### src/rtl/axis_header_splitter.sv
// Splits each AXI-Stream packet into a fixed-length header stream and a body stream.
// Each output has a one-entry register; runt packets are flagged on the header tuser.
module axis_header_splitter #(
   parameter int DATA_WIDTH = 8,
   parameter int HDR_WORDS  = 14,
   parameter int CNT_WIDTH  = 16
) (
   input  logic                  clk,
   input  logic                  rst,
   input  logic [DATA_WIDTH-1:0] s_tdata,
   input  logic                  s_tvalid,
   input  logic                  s_tlast,
   output logic                  s_tready,
   output logic [DATA_WIDTH-1:0] m_hdr_tdata,
   output logic                  m_hdr_tvalid,
   output logic                  m_hdr_tlast,
   output logic                  m_hdr_tuser,
   input  logic                  m_hdr_tready,
   output logic [DATA_WIDTH-1:0] m_body_tdata,
   output logic                  m_body_tvalid,
   output logic                  m_body_tlast,
   input  logic                  m_body_tready,
   output logic [CNT_WIDTH-1:0]  pkt_cnt,
   output logic [CNT_WIDTH-1:0]  runt_cnt,
   output logic                  dbg_state_o
);
   // Handshake: a word moves on a port only on a cycle where its tvalid and tready are both 1.
   localparam int IDX_W = $clog2(HDR_WORDS);
   localparam logic [IDX_W-1:0] LAST_IDX = IDX_W'(HDR_WORDS - 1);

   typedef enum logic {HEADER = 1'b0, BODY = 1'b1} state_t;

   state_t                  state_q, state_d;
   logic [IDX_W-1:0]        hdr_idx_q, hdr_idx_d;
   logic [DATA_WIDTH-1:0]   hdr_data_q, body_data_q;
   logic                    hdr_valid_q, hdr_last_q, hdr_user_q;
   logic                    body_valid_q, body_last_q;
   logic [CNT_WIDTH-1:0]    pkt_cnt_q, runt_cnt_q;
   logic                    in_xfer, at_last, hdr_load, body_load;

   assign at_last  = (hdr_idx_q == LAST_IDX);
   assign s_tready = (state_q == HEADER) ? (!hdr_valid_q || m_hdr_tready)
                                         : (!body_valid_q || m_body_tready);
   assign in_xfer  = s_tvalid && s_tready;

   always_comb begin
      state_d   = state_q;
      hdr_idx_d = hdr_idx_q;
      hdr_load  = 1'b0;
      body_load = 1'b0;
      case (state_q)
         HEADER: begin
            if (in_xfer) begin
               hdr_load = 1'b1;
               if (s_tlast || at_last) hdr_idx_d = '0;
               else                    hdr_idx_d = hdr_idx_q + 1'b1;
               if (at_last && !s_tlast) state_d = BODY;
            end
         end
         BODY: begin
            if (in_xfer) begin
               body_load = 1'b1;
               if (s_tlast) state_d = HEADER;
            end
         end
         default: state_d = HEADER;
      endcase
   end

   always_ff @(posedge clk) begin
      if (rst) begin
         state_q   <= HEADER;
         hdr_idx_q <= '0;
      end else begin
         state_q   <= state_d;
         hdr_idx_q <= hdr_idx_d;
      end
   end

   // A load wins over a drain, so a simultaneous drain and load keeps tvalid high.
   always_ff @(posedge clk) begin
      if (rst) begin
         hdr_valid_q <= 1'b0;
         hdr_data_q  <= '0;
         hdr_last_q  <= 1'b0;
         hdr_user_q  <= 1'b0;
      end else if (hdr_load) begin
         hdr_valid_q <= 1'b1;
         hdr_data_q  <= s_tdata;
         hdr_last_q  <= s_tlast || at_last;
         hdr_user_q  <= s_tlast && !at_last;
      end else if (m_hdr_tready) begin
         hdr_valid_q <= 1'b0;
      end
   end

   always_ff @(posedge clk) begin
      if (rst) begin
         body_valid_q <= 1'b0;
         body_data_q  <= '0;
         body_last_q  <= 1'b0;
      end else if (body_load) begin
         body_valid_q <= 1'b1;
         body_data_q  <= s_tdata;
         body_last_q  <= s_tlast;
      end else if (m_body_tready) begin
         body_valid_q <= 1'b0;
      end
   end

   always_ff @(posedge clk) begin
      if (rst) begin
         pkt_cnt_q  <= '0;
         runt_cnt_q <= '0;
      end else begin
         if (in_xfer && s_tlast && (pkt_cnt_q != '1))
            pkt_cnt_q <= pkt_cnt_q + 1'b1;
         if (hdr_load && s_tlast && !at_last && (runt_cnt_q != '1))
            runt_cnt_q <= runt_cnt_q + 1'b1;
      end
   end

   assign m_hdr_tdata   = hdr_data_q;
   assign m_hdr_tvalid  = hdr_valid_q;
   assign m_hdr_tlast   = hdr_last_q;
   assign m_hdr_tuser   = hdr_user_q;
   assign m_body_tdata  = body_data_q;
   assign m_body_tvalid = body_valid_q;
   assign m_body_tlast  = body_last_q;
   assign pkt_cnt       = pkt_cnt_q;
   assign runt_cnt      = runt_cnt_q;
   assign dbg_state_o   = state_q;

endmodule

### config.mk
export PLATFORM = ihp-sg13g2
export DESIGN_NAME = axis_header_splitter
export DESIGN_NICKNAME = d
export VERILOG_FILES = /design/src/rtl/axis_header_splitter.sv
export SDC_FILE = /design/constraint.sdc
export NUM_CORES = 1
export LEC_CHECK = 0
export BUFFER_PORTS_ARGS = -buffer_cell sg13g2_buf_2
export CORE_AREA = 24 24 140 120
export DETAILED_ROUTE_END_ITERATION = 12
export DIE_AREA = 0 0 164 144
export PLACE_DENSITY = 0.72
export SETUP_SLACK_MARGIN = 0.4
export SLEW_MARGIN = 10
export SYNTH_ARGS = -nofsm -noshare
export SYNTH_HDL_FRONTEND = slang
export SYNTH_SLANG_ARGS = --single-unit
### constraint.sdc
create_clock -name clk -period 3.55 [get_ports clk]
set_clock_uncertainty 0.15 [all_clocks]
set_input_delay 0.1775 -clock clk [delete_from_list [all_inputs] [get_ports clk]]
set_output_delay 0.1775 -clock clk [all_outputs]
set_load 0.02 [all_outputs]
Word-level counts from Yosys, hierarchy flattened. Cells that the tools add are included. W data, S select, Z words.

Flip-flop bits (word level): 58. Bits in latches: 0. Memory bits (writable): 0. Memory bits (read-only): 0. Input bits: 14. Memories: 0.

Add/sub/neg operators: 3. Multiply operators: 0. Div/mod/pow operators: 0. $lt $le $gt $ge: 0. Equal/unequal tests: 3. Shifts and indexed selects: 0. Mux-type cells: 14. Bitwise gates (word level): 1. Reductions and logical operators: 18.

Operator list (number): $add A16 B1 Y16 const B (2); $ne A16 B16 Y1 const B (2); $mux W1 (12); $logic_and A1 B1 Y1 (8); $add A4 B1 Y4 const B (1); $eq A4 B4 Y1 const B (1); $logic_not A1 Y1 (4); $mux W4 (1); $reduce_bool A2 Y1 (2); $logic_or A1 B1 Y1 (3); $pmux W1 S2 (1); $reduce_and A2 Y1 (1); $not A1 Y1 (1).

Logic depth before layout (Yosys ltp). Gate-level depths: netlist of the first run.

Word-level depth: 9. Mapped depth: 8.

Worst setup path after synthesis of the first run. Ideal clock, no wire load.

Kind: register to register. From: reg runt_cnt_q[7], in the netlist runt_cnt[7]. To: reg runt_cnt_q[5], in the netlist runt_cnt[5]. Data arrival time: 1170 ps. Slack: 2108 ps. Cell stages (with the launch flop): 7. Buffers on the path: 1. Path through: dfrbpq_1 nand4_1 nor4_2 a221oi_1 buf_4 nand3_1 mux2_1.

Word-level cells in the longest chain between the ends: 2.

Ends and longest elaborated chain: from (decl) (RTL line 38) `logic [CNT_WIDTH-1:0] pkt_cnt_q, runt_cnt_q;`; from (signal assigned) (RTL line 119) `runt_cnt_q <= runt_cnt_q + 1'b1;`; $ne A16 B16 Y1 (RTL line 118) `if (hdr_load && s_tlast && !at_last && (runt_cnt_q != '1))`; $logic_and A1 B1 Y1 (RTL line 118).

No other way between the ends. A chain may end at the register's enable or synchronous reset.

Worst setup path after layout of the first run.
From: reg runt_cnt_q[7], in the netlist runt_cnt[7]. To: reg runt_cnt_q[2], in the netlist runt_cnt[2].

The elaborated chain is that of the path after synthesis.

==> out/qor.csv, run 1 <==
stage,metric,value,unit
status,outcome,finished with violations,
status,failing checks,max-fanout violations,
die,die width,164,microns
die,IO Count,69,
routing,DRC viols,0,
pwr,Comb power frac,0.045,
global_routing,largest net degree at the start of global routing,17,
sta,max frequency,615.8,MHz
pwr,Tot Pwr,1504,uW
final_layout,Layout fillers,550,
pwr,Lkg Pwr,0.2573,uW
final_layout,final net count,489,
pwr,VDD IR max,0.003094,V
worst_setup_path,crit-path cells,"nand4_1, nor4_2, a221oi_1, buf_1, a21o_1, a21oi_2",
synthesis,"top cells by area, synth","dfrbpq_1 (54%), a21oi_1 (6.2%), nand2_1 (5.8%), nor2_1 (3.6%), nand3_1 (2.4%)",
sta,Sum Neg Setup Slack,0,ns
worst_setup_path,CP max-delay cell,nand4_1,
global_routing,initial antenna violation count,0,
die,Tap Count,0,
global_routing,GR Util All Layers,0.06130,
final_layout,area grow syn2layout,30.73,%
worst_setup_path,CP Launch Type,register,
synthesis,Post-Syn Area,5284,sq um
placed_design,"Cell Area, Placed",6303,sq um
final_layout,antenna cells,0,
routing,drt total wl,10550,microns
global_routing,global route overflow,0,
clock_network,Clock Sink Count,58,
routing,WL Metal3,4442,microns
routing,Metal4 routed WL,183,microns
placed_design,routability cong.,0.4886,
die,Core Box Area,10490,sq um
pwr,power share of the sequential group,0.600,
routing,per-cell routed wire length,22.01,microns
sta,max-fanout violation count,1,
final_layout,share of cells above drive strength 1,0.1942,
clock_network,Max H-tree Level,4,
global_routing,vias in the first global route,2558,
clock_network,root buf cell,buf_4,
routing,initial drt markers,148,
synthesis,Syn Area/Cell,16.56,sq um
flow_run,Max-Cap Viols,0,
routing,iteration count of the initial detailed-routing pass,4,
worst_setup_path,CP Launch Point,runt_cnt[7],
worst_setup_path,WS Path Type,register to register,
worst_setup_path,crit-path max FO,8,
pwr,sw power,238.1,uW
die,die area,23620,sq um
pwr,P_int,1266,uW
clock_network,worst skew pair latency,0.33,ns
routing,Max Used Layer,Metal4,
pwr,clock power share,0.355,
synthesis,YS warnings,1,
clock_network,total CTS buffers,17,
clock_network,CTS tree,built,
sta,Final Hold Fails,0,
routing,ANT nets after route,0,
sta,worst slew margin relative to its limit,0.8759,
die,initial core utilization,0.5035,
routing,Metal2 wire length,5919,microns
pwr,sw frac,0.1583,
die,Rows,24,
placed_design,HPWL Detailed,8348,microns
worst_setup_path,CP arrival,1.67,ns
worst_setup_path,Critical Path RT,3.60,ns
clock_network,clock-pin slew on the worst setup and hold paths,0.03,ns
worst_setup_path,Critical R2R Launch,runt_cnt[7],
worst_setup_path,CP max stage delay,0.29,ns
synthesis,post-synth top area cell,dfrbpq_1,
synthesis,"Top FF cell, synth",dfrbpq_1,
synthesis,post-synth top area share,0.5378,
worst_hold_path,Hold Crit Class,input port to register,
synthesis,post-synth cell types,33,
die,die height,144,microns
sta,post-route minimum period,1.624,ns
worst_hold_path,hold path start,s_tvalid,
routing,vias post-DR,2546,
clock_network,cts repair resizes,0,
sta,worst hold slack,0.06573,ns
routing,Vias/cell,5.315,
clock_network,CTS Buffer Depth,2,
sta,"Slew Viols, Final",0,
sta,unrepaired setup endpoints after global routing,false,
sta,Slew @ Worst Pin,0.3111,ns
global_routing,first-pass GRT wire length,16590,microns
clock_network,Setup Buffers After CTS,0,
final_layout,final instance area,6907,sq um
placed_design,number of I/O port buffers,68,
sta,crit share post-route,0.4575,
worst_setup_path,Worst setup EP type,register,
pwr,pwr/cell area,217.7,nW/um^2
synthesis,cells after synthesis,319,
sta,final setup fails,0,
synthesis,Synth Register Bits,58,
synthesis,sequential fraction of the synthesis area,0.5378,
per-stage QoR:
step / std cells / setup WS (ns) / utilization
after CTS: 479 / 1.922 / 0.6582
after detailed placement: 445 / 1.930 / 0.6006
after global placement: 445 / 2.000 / 0.6006
final: 479 / 1.926 / 0.6582
after global routing: 479 / 1.778 / 0.6582
after floorplan: 376 / 2.108 / -
worst max-delay path, delay by kind of cell, from the launching register on:
family,cells,cell delay [ns]
AO/OA/AOI/OAI,3,0.38
AND/OR/NAND/NOR,2,0.56
buffers and inverters,1,0.18
flip-flops,1,0.23
cell usage after synthesis (5+ instances only):
library cell	n
a21oi_1	36
and2_1	10
buf_1	14
dfrbpq_1	58
inv_1	16
mux2_1	5
nand2_1	42
nand3_1	14
nand3b_1	5
nand4_1	8
nor2_1	26
nor2b_1	10
nor3_1	13
nor4_1	6
o21ai_1	12
xnor2_1	8
cells in the final DEF, fill, tap and decap left out, types with 2 or more instances in the layout:
cell type,netlist,final
and3_1,4,4
dlygate4sd3_1,0,11
and4_1,4,4
dfrbpq_1,58,58
nand3b_1,5,5
nor3_1,13,13
nand2b_1,2,2
mux2_1,5,5
nor2_1,26,26
nor2b_1,10,10
nor4_1,6,6
a221oi_1,2,2
nand4_1,8,8
buf_8,0,16
o21ai_1,12,12
a21oi_2,4,4
a21o_1,4,4
tiehi,1,58
buf_1,14,19
xnor2_1,8,8
nand3_1,14,14
inv_1,16,22
buf_2,2,68
or3_1,3,3
nor3_2,2,2
and2_1,10,10
nand2_1,42,42
a21oi_1,36,36
cells by family (layout without fill, tap and decap cells):
family | Yosys count | in the layout | share of synthesized area
simple gates | 153 | 153 | 0.2637
compound gates | 59 | 59 | 0.1106
flops | 58 | 58 | 0.5378
buf+inv | 34 | 137 | 0.04464
xor+xnor | 9 | 9 | 0.02473
mux | 5 | 5 | 0.01717
other cells | 1 | 58 | 0.001374
layer usage:
metal	global-route usage	vias up
Metal2	0.1533	1109
Metal1	-	1398
Metal5	0	-
Metal4	0.001296	0
Metal3	0.09602	39
power by group through the flow:
stage / Clock (uW) / Sequential, uW / Combinational, uW
after CTS: 544 / 902 / 67.9
after global placement: 0 / 910 / 58.8
after global routing: 576 / 902 / 76.1
after floorplan: 0 / 915 / 32.0
final: 534 / 902 / 67.8
after detailed placement: 0 / 910 / 60.0
flip-flops by register name (all words and copies together) (netlist names), 4 cells and up:
signal / cells
pkt_cnt: 16
hdr_idx_q: 4
m_body_tdata: 8
runt_cnt: 16
m_hdr_tdata: 8
area by class of cell:
type                            instances  area [sq um]  share of cell area
Clock buffer                           17         391.9             0.05674
Clock inverter                          6         32.66            0.004728
Inverter                               16         87.09             0.01261
Multi-Input combinational cell        226          2199              0.3184
Sequential cell                        58          2841              0.4113
Tie cell                               58         420.9             0.06094
Timing Repair Buffer                   98         934.4              0.1353
what timing repair did:
action | CTS | global route
hold endpoints to repair | 21 | 0
endpoints found under the setup margin | 0 | 0
hold buffers | 11 | 0
worst paths after layout:
path | end | slack [ns] | cells after the start
setup / recovery | runt_cnt[2] | 1.93 | 6
hold / removal | m_hdr_tlast | 0.07 | 4
setup reg to reg | runt_cnt[2] | 1.93 | 6
hold reg to reg | hdr_idx_q[3] | 0.14 | 2
Power figures use the tool's default switching activity.
==> run 2, diff against run 1 <==
--- a/config.mk
+++ b/config.mk
@@ -6,10 +6,10 @@
 export NUM_CORES = 1
 export LEC_CHECK = 0
 export BUFFER_PORTS_ARGS = -buffer_cell sg13g2_buf_2
-export CORE_AREA = 24 24 140 120
+export CORE_AREA = 24 24 142 121
 export DETAILED_ROUTE_END_ITERATION = 12
-export DIE_AREA = 0 0 164 144
-export PLACE_DENSITY = 0.72
+export DIE_AREA = 0 0 166 145
+export PLACE_DENSITY = 0.73
 export SETUP_SLACK_MARGIN = 0.4
 export SLEW_MARGIN = 10
 export SYNTH_ARGS = -nofsm -noshare
==> constraint.sdc (replaced) <==
create_clock -name clk -period 1.4 [get_ports clk]
set_clock_uncertainty 0.15 [all_clocks]
set_input_delay 0.07 -clock clk [delete_from_list [all_inputs] [get_ports clk]]
set_output_delay 0.07 -clock clk [all_outputs]
set_load 0.02 [all_outputs]
==> out/qor.csv, run 2 (same netlist as run 1, synthesis figures left out) <==
stage,metric,value,unit
status,outcome,finished with violations,
status,failing checks,"negative hold slack, max-fanout violations",
final_layout,final core occ,0.7464,
final_layout,area grow syn2layout,57.01,%
worst_hold_path,hold path start,m_hdr_tready,
clock_network,# hold bufs at CTS,17,
die,Core Box Area,11110,sq um
global_routing,vias in the first global route,3000,
sta,final setup margin,0.08875,ns
sta,crit share post-route,0.9366,
die,Tap Count,0,
global_routing,GR Util All Layers,0.06813,
routing,drt total wl,12880,microns
final_layout,"commonest non-fill, non-tap cells in the layout","buf_2 (82), buf_1 (63), tiehi (58)",
die,IO Count,69,
final_layout,antenna cells,0,
sta,max frequency,762.6,MHz
worst_setup_path,WS Path Type,register to register,
placed_design,HPWL Detailed,8410,microns
sta,"Slew Viols, Final",0,
routing,iteration count of the initial detailed-routing pass,4,
worst_setup_path,Critical Path RT,1.45,ns
global_routing,initial antenna violation count,0,
sta,Final Hold Fails,1,
worst_setup_path,CP Launch Type,register,
worst_setup_path,Critical Path End,runt_cnt[8],
sta,final setup fails,0,
sta,worst slew margin relative to its limit,0.9174,
routing,Vias/cell,5.278,
pwr,pwr/cell area,482.0,nW/um^2
final_layout,final net count,569,
placed_design,pre-CTS setup slack,0.02353,ns
die,initial core utilization,0.4754,
sta,unrepaired setup endpoints after global routing,true,
sta,max-fanout violation count,1,
routing,Metal2 wire length,7559,microns
routing,ANT nets after route,0,
die,die height,145,microns
worst_setup_path,slack of the worst reg-to-reg path,0.09,ns
final_layout,final instance area,8295,sq um
worst_setup_path,CP Launch Point,hdr_idx_q[3],
clock_network,CTS Buffer Depth,2,
die,die width,166,microns
worst_hold_path,Hold Crit Class,input port to register,
die,die area,24070,sq um
clock_network,clock-pin slew on the worst setup and hold paths,0.03,ns
routing,DRC viols,0,
die,Rows,25,
sta,Sum Neg Setup Slack,0,ns
clock_network,Max H-tree Level,4,
routing,initial drt markers,171,
clock_network,Clock Sink Count,58,
global_routing,largest net degree at the start of global routing,17,
sta,worst hold slack,-0.06894,ns
worst_setup_path,Critical R2R Launch,hdr_idx_q[3],
pwr,VDD IR max,0.008344,V
placed_design,"Cell Area, Placed",6561,sq um
worst_setup_path,CP arrival,1.36,ns
worst_setup_path,R2R depth,6,
flow_run,Max-Cap Viols,0,
clock_network,worst skew pair latency,0.33,ns
routing,WL Metal3,4997,microns
routing,vias post-DR,2998,
final_layout,share of cells above drive strength 1,0.3363,
routing,per-cell routed wire length,22.67,microns
pwr,Lkg Pwr,0.2430,uW
routing,Metal4 routed WL,295,microns
clock_network,root buf cell,buf_4,
sta,post-route minimum period,1.311,ns
pwr,Tot Pwr,3999,uW
worst_setup_path,crit-path max FO,8,
final_layout,"most common cell after layout, fill and taps aside",buf_2,
global_routing,global route overflow,0,
placed_design,number of I/O port buffers,68,
clock_network,CTS tree,built,
placed_design,routability cong.,0.4951,
worst_setup_path,Worst R2R End,runt_cnt[8],
worst_setup_path,Worst setup EP type,register,
global_routing,first-pass GRT wire length,18880,microns
sta,Slew @ Worst Pin,0.2072,ns
clock_network,total CTS buffers,17,
-- run 2: changes by cell type in the layout (fill, tap and decap cells not counted), sizes merged --
| cell | delta |
|---|---|
| buf | +83 |
| dlygate4sd3 | +6 |
-- run 2: worst min-delay path by stage --
stage	end	depth (start not counted)	slack, ns
CTS	m_hdr_tvalid	4	-0.07
global route	m_hdr_tvalid	4	-0.1
floorplan	m_body_tdata[0]	2	0.03
finish	m_hdr_tvalid	4	-0.07
global placement	m_body_tdata[2]	3	0.1
detailed placement	m_body_tdata[2]	3	0.10
-- run 2: power breakdown --
group	total [uW]	switching (uW)	internal (uW)
Clock	1460	514	945
Sequential	2290	8.22	2280
Combinational	254	134	119
-- run 2: cell type report --
cell class | instances | area, sq um
fillers | 480 | 2818
inverters | 16 | 99.79
tie cells | 58 | 420.9
clock buffers | 26 | 457.2
clock inverters | 6 | 32.66
repair buffers | 178 | 1985
multi-input cells | 226 | 2419
flip-flops and latches | 58 | 2881
-- run 2: critical path: stages (launching register included) --
cell and delay (ns):
dfrbpq_2 0.19, and2_2 0.09, a221oi_1 0.17, nand4_1 0.17, buf_2 0.15, or3_1 0.16
a21oi_2 0.09
-- run 2: repair_timing --
item                                   CTS  global route
setup endpoints to repair               58            71
setup buffers                           43            12
gates resized for setup                 37            55
endpoints found under the hold margin   32             1
cloned                                   0             0
pin swaps                               33            25
-- run 2: routing by layer --
layer | global-route usage | up-vias | part of all wire
Metal5 | 0 | - | 0.0021
Metal4 | 0 | 5 | 0.023
Metal3 | 0.1002 | 64 | 0.39
Metal1 | - | 1567 | -
Metal2 | 0.1819 | 1362 | 0.59
-- run 2: stage by stage --
step | cells | hold slack (ns)
after global routing | 568 | -0.09679
after detailed placement | 464 | 0.1015
after global placement | 464 | 0.09778
after floorplan | 376 | 0.02576
final | 568 | -0.06894
after CTS | 556 | -0.06928
==> run 3, diff against run 2 <==
==> constraint.sdc (replaced) <==
create_clock -name clk -period 1.2 [get_ports clk]
set_clock_uncertainty 0.15 [all_clocks]
set_input_delay 0.06 -clock clk [delete_from_list [all_inputs] [get_ports clk]]
set_output_delay 0.06 -clock clk [all_outputs]
set_load 0.02 [all_outputs]
==> out/qor.csv, run 3 <==
stage,metric,value,unit
placed_design,number of I/O port buffers,68,
clock_network,root buf cell,buf_4,
die,die height,145,microns
synthesis,most frequent cell after synthesis,dfrbpq_1,
die,die width,166,microns
status,Stopped at,5_1_grt,
status,outcome,did not finish,
synthesis,post-synth top area cell,dfrbpq_1,
clock_network,Clock Sink Count,58,
synthesis,post-synth cell types,33,
synthesis,sequential fraction of the synthesis area,0.5378,
synthesis,Syn Area/Cell,16.56,sq um
placed_design,pre-CTS setup slack,-0.09014,ns
synthesis,"Top FF cell, synth",dfrbpq_1,
die,initial core utilization,0.4754,
synthesis,"top cells by area, synth","dfrbpq_1 (54%), a21oi_1 (6.2%), nand2_1 (5.8%), nor2_1 (3.6%), nand3_1 (2.4%)",
global_routing,largest net degree at the start of global routing,17,
synthesis,YS warnings,1,
sta,worst endpoint after global-route timing repair,runt_cnt[13]$_SDFFE_PP0P_/D,
die,IO Count,69,
die,Rows,25,
status,Err,"[ERROR DPL-0038] Utilization greater than 100%, impossible to legalize",
synthesis,post-synth top area share,0.5378,
placed_design,"Cell Area, Placed",7053,sq um
synthesis,cells after synthesis,319,
synthesis,synth cell count leaders,"dfrbpq_1 (58), nand2_1 (42), a21oi_1 (36)",
placed_design,routability cong.,0.5011,
placed_design,HPWL Detailed,9109,microns
synthesis,Post-Syn Area,5284,sq um
clock_network,total CTS buffers,17,
clock_network,Max H-tree Level,4,
clock_network,CTS Buffer Depth,2,
synthesis,Synth Register Bits,58,
sta,kind of the worst endpoint,sequential cell input,
run 3: logic make-up after synthesis:
group / count (synthesis) / synth area share
buf+inv: 34 / 0.04464
compound gates: 59 / 0.1106
simple gates: 153 / 0.2637
other cells: 1 / 0.001374
mux: 5 / 0.01717
flops: 58 / 0.5378
xor+xnor: 9 / 0.02473
run 3: what timing repair did:
item / CTS
resized for setup: 198
pin swaps: 52
setup buffers: 67
hold buffers: 22
endpoints found under the setup margin: 111
hold endpoints to repair: 39
run 3: stage by stage:
stage                     setup TNS, ns  std cells
after global placement          -0.6326        507
after detailed placement         -1.130        507
after CTS                        -1.052        623
after floorplan                  -1.466        376
==> run 4, diff against run 3 <==
--- a/config.mk
+++ b/config.mk
@@ -6,11 +6,10 @@
 export NUM_CORES = 1
 export LEC_CHECK = 0
 export BUFFER_PORTS_ARGS = -buffer_cell sg13g2_buf_2
-export CORE_AREA = 24 24 142 121
+export CORE_AREA = 24 24 148 151
 export DETAILED_ROUTE_END_ITERATION = 12
-export DIE_AREA = 0 0 166 145
-export PLACE_DENSITY = 0.73
-export SETUP_SLACK_MARGIN = 0.4
+export DIE_AREA = 0 0 172 175
+export PLACE_DENSITY_LB_ADDON = 0.15
 export SLEW_MARGIN = 10
 export SYNTH_ARGS = -nofsm -noshare
 export SYNTH_HDL_FRONTEND = slang
==> constraint.sdc (replaced) <==
create_clock -name clk -period 1.55 [get_ports clk]
set_clock_uncertainty 0.15 [all_clocks]
set_input_delay 0.0775 -clock clk [delete_from_list [all_inputs] [get_ports clk]]
set_output_delay 0.0775 -clock clk [all_outputs]
set_load 0.02 [all_outputs]
==> out/qor.csv, run 4 (same netlist as run 1, synthesis figures left out) <==
stage,metric,value,unit
global_routing,GR Util All Layers,0.05161,
placed_design,routability cong.,0.4914,
pwr,Tot Pwr,3461,uW
global_routing,initial antenna violation count,0,
placed_design,HPWL Detailed,8534,microns
worst_hold_path,Hold Crit Class,register to register,
clock_network,clock-pin slew on the worst setup and hold paths,0.03,ns
die,initial core utilization,0.3527,
clock_network,Max H-tree Level,4,
pwr,VDD IR max,0.006844,V
sta,crit share post-route,0.9325,
final_layout,share of cells above drive strength 1,0.1976,
final_layout,final net count,501,
sta,post-route minimum period,1.445,ns
final_layout,antenna cells,0,
sta,unrepaired setup endpoints after global routing,true,
final_layout,"commonest non-fill, non-tap cells in the layout","buf_2 (70), dfrbpq_1 (58), tiehi (58)",
sta,Final Hold Fails,0,
routing,ANT nets after route,0,
placed_design,pre-CTS setup slack,0.08171,ns
sta,final setup margin,0.1046,ns
worst_setup_path,crit-path max FO,8,
routing,WL Metal3,4774,microns
routing,iteration count of the initial detailed-routing pass,4,
placed_design,number of I/O port buffers,68,
die,die height,175,microns
routing,vias post-DR,2554,
flow_run,Max-Cap Viols,0,
sta,worst hold slack,0.1413,ns
final_layout,footprint of the multi-input gates,2199,sq um
routing,Metal2 wire length,6057,microns
global_routing,largest net degree at the start of global routing,17,
routing,Vias/cell,5.202,
routing,initial drt markers,70,
routing,drt total wl,10890,microns
sta,"Slew Viols, Final",0,
worst_setup_path,slack of the worst reg-to-reg path,0.10,ns
sta,final setup fails,0,
status,outcome,finished with violations,
clock_network,total CTS buffers,17,
clock_network,worst skew pair latency,0.33,ns
sta,worst slew margin relative to its limit,0.8813,
global_routing,vias in the first global route,2703,
sta,max-fanout violation count,1,
worst_setup_path,CP max stage delay,0.23,ns
die,die width,172,microns
sta,Slew @ Worst Pin,0.2976,ns
die,Core Box Area,14980,sq um
final_layout,Layout fillers,931,
global_routing,first-pass GRT wire length,17340,microns
worst_setup_path,CP Launch Type,register,
worst_setup_path,Critical Path RT,1.61,ns
status,failing checks,max-fanout violations,
worst_setup_path,WS Path Type,register to register,
final_layout,register area,2841,sq um
routing,per-cell routed wire length,22.18,microns
routing,DRC viols,0,
global_routing,global route overflow,0,
die,die area,30100,sq um
placed_design,Placed Cells,453,
final_layout,"most common cell after layout, fill and taps aside",buf_2,
routing,Metal4 routed WL,59,microns
pwr,Lkg Pwr,0.5211,uW
clock_network,root buf cell,buf_4,
clock_network,Clock Sink Count,58,
worst_setup_path,CP max-delay cell,dfrbpq_1,
worst_setup_path,Worst setup EP type,register,
final_layout,area grow syn2layout,33.24,%
clock_network,CTS Buffer Depth,2,
worst_setup_path,CP arrival,1.51,ns
final_layout,"Cell Count, Final, Fillers Out",491,
worst_setup_path,crit-path cells,"and3_1, nand4_1, buf_1, nor3_2, nand3_1, mux2_1",
pwr,pwr/cell area,491.6,nW/um^2
die,Tap Count,0,
routing,Max Used Layer,Metal4,
sta,max frequency,691.9,MHz
die,Rows,32,
clock_network,CTS tree,built,
die,IO Count,69,
run 4: where the power goes:
group	internal [uW]	total (uW)	switching, uW
logic	66.4	166	99.0
registers	2050	2060	9.93
clock network	787	1230	444
total	2910	3460	553
run 4: timing repair:
item | 4_1_cts | 5_1_grt
setup endpoints to repair | 0 | 5
endpoints found under the hold margin | 39 | 0
setup buffers | 0 | 1
hold buffers | 14 | 0
resized for setup | 0 | 5
run 4: routing by layer:
layer,vias to the layer above,track usage
Metal3,17,0.08422
Metal2,1108,0.1261
Metal5,-,0
Metal1,1429,-
Metal4,0,0
run 4: area by class of cell:
class                   instances  share of cell area
multi-input cells             226              0.3124
repair buffers                110              0.1515
clock buffers                  17             0.05567
inverters                      16             0.01237
tie cells                      58             0.05979
clock inverters                 6            0.004639
flip-flops and latches         58              0.4036
run 4: critical path, delay by kind of cell, from the launching register on:
kind	cells	cell delay [ns]
multiplexers	1	0.15
buffers and inverters	1	0.19
AND/OR/NAND/NOR	4	0.62
flip-flops	1	0.23
run 4: final timing paths:
path,from,to,cells after the start
max,pkt_cnt[0],pkt_cnt[14],6
min,hdr_idx_q[3],hdr_idx_q[3],2
max reg2reg,pkt_cnt[0],pkt_cnt[14],6
min reg2reg,hdr_idx_q[3],hdr_idx_q[3],2
run 4: metrics by stage:
stage | instance area (sq um) | TNS (ns) | utilization
final | 7040 | 0 | 0.4700
after global routing | 7040 | -0.02459 | 0.4700
after CTS | 7016 | 0 | 0.4684
after detailed placement | 6363 | 0 | 0.4248
after global placement | 6363 | 0 | 0.4248
after floorplan | 5697 | 0 | -
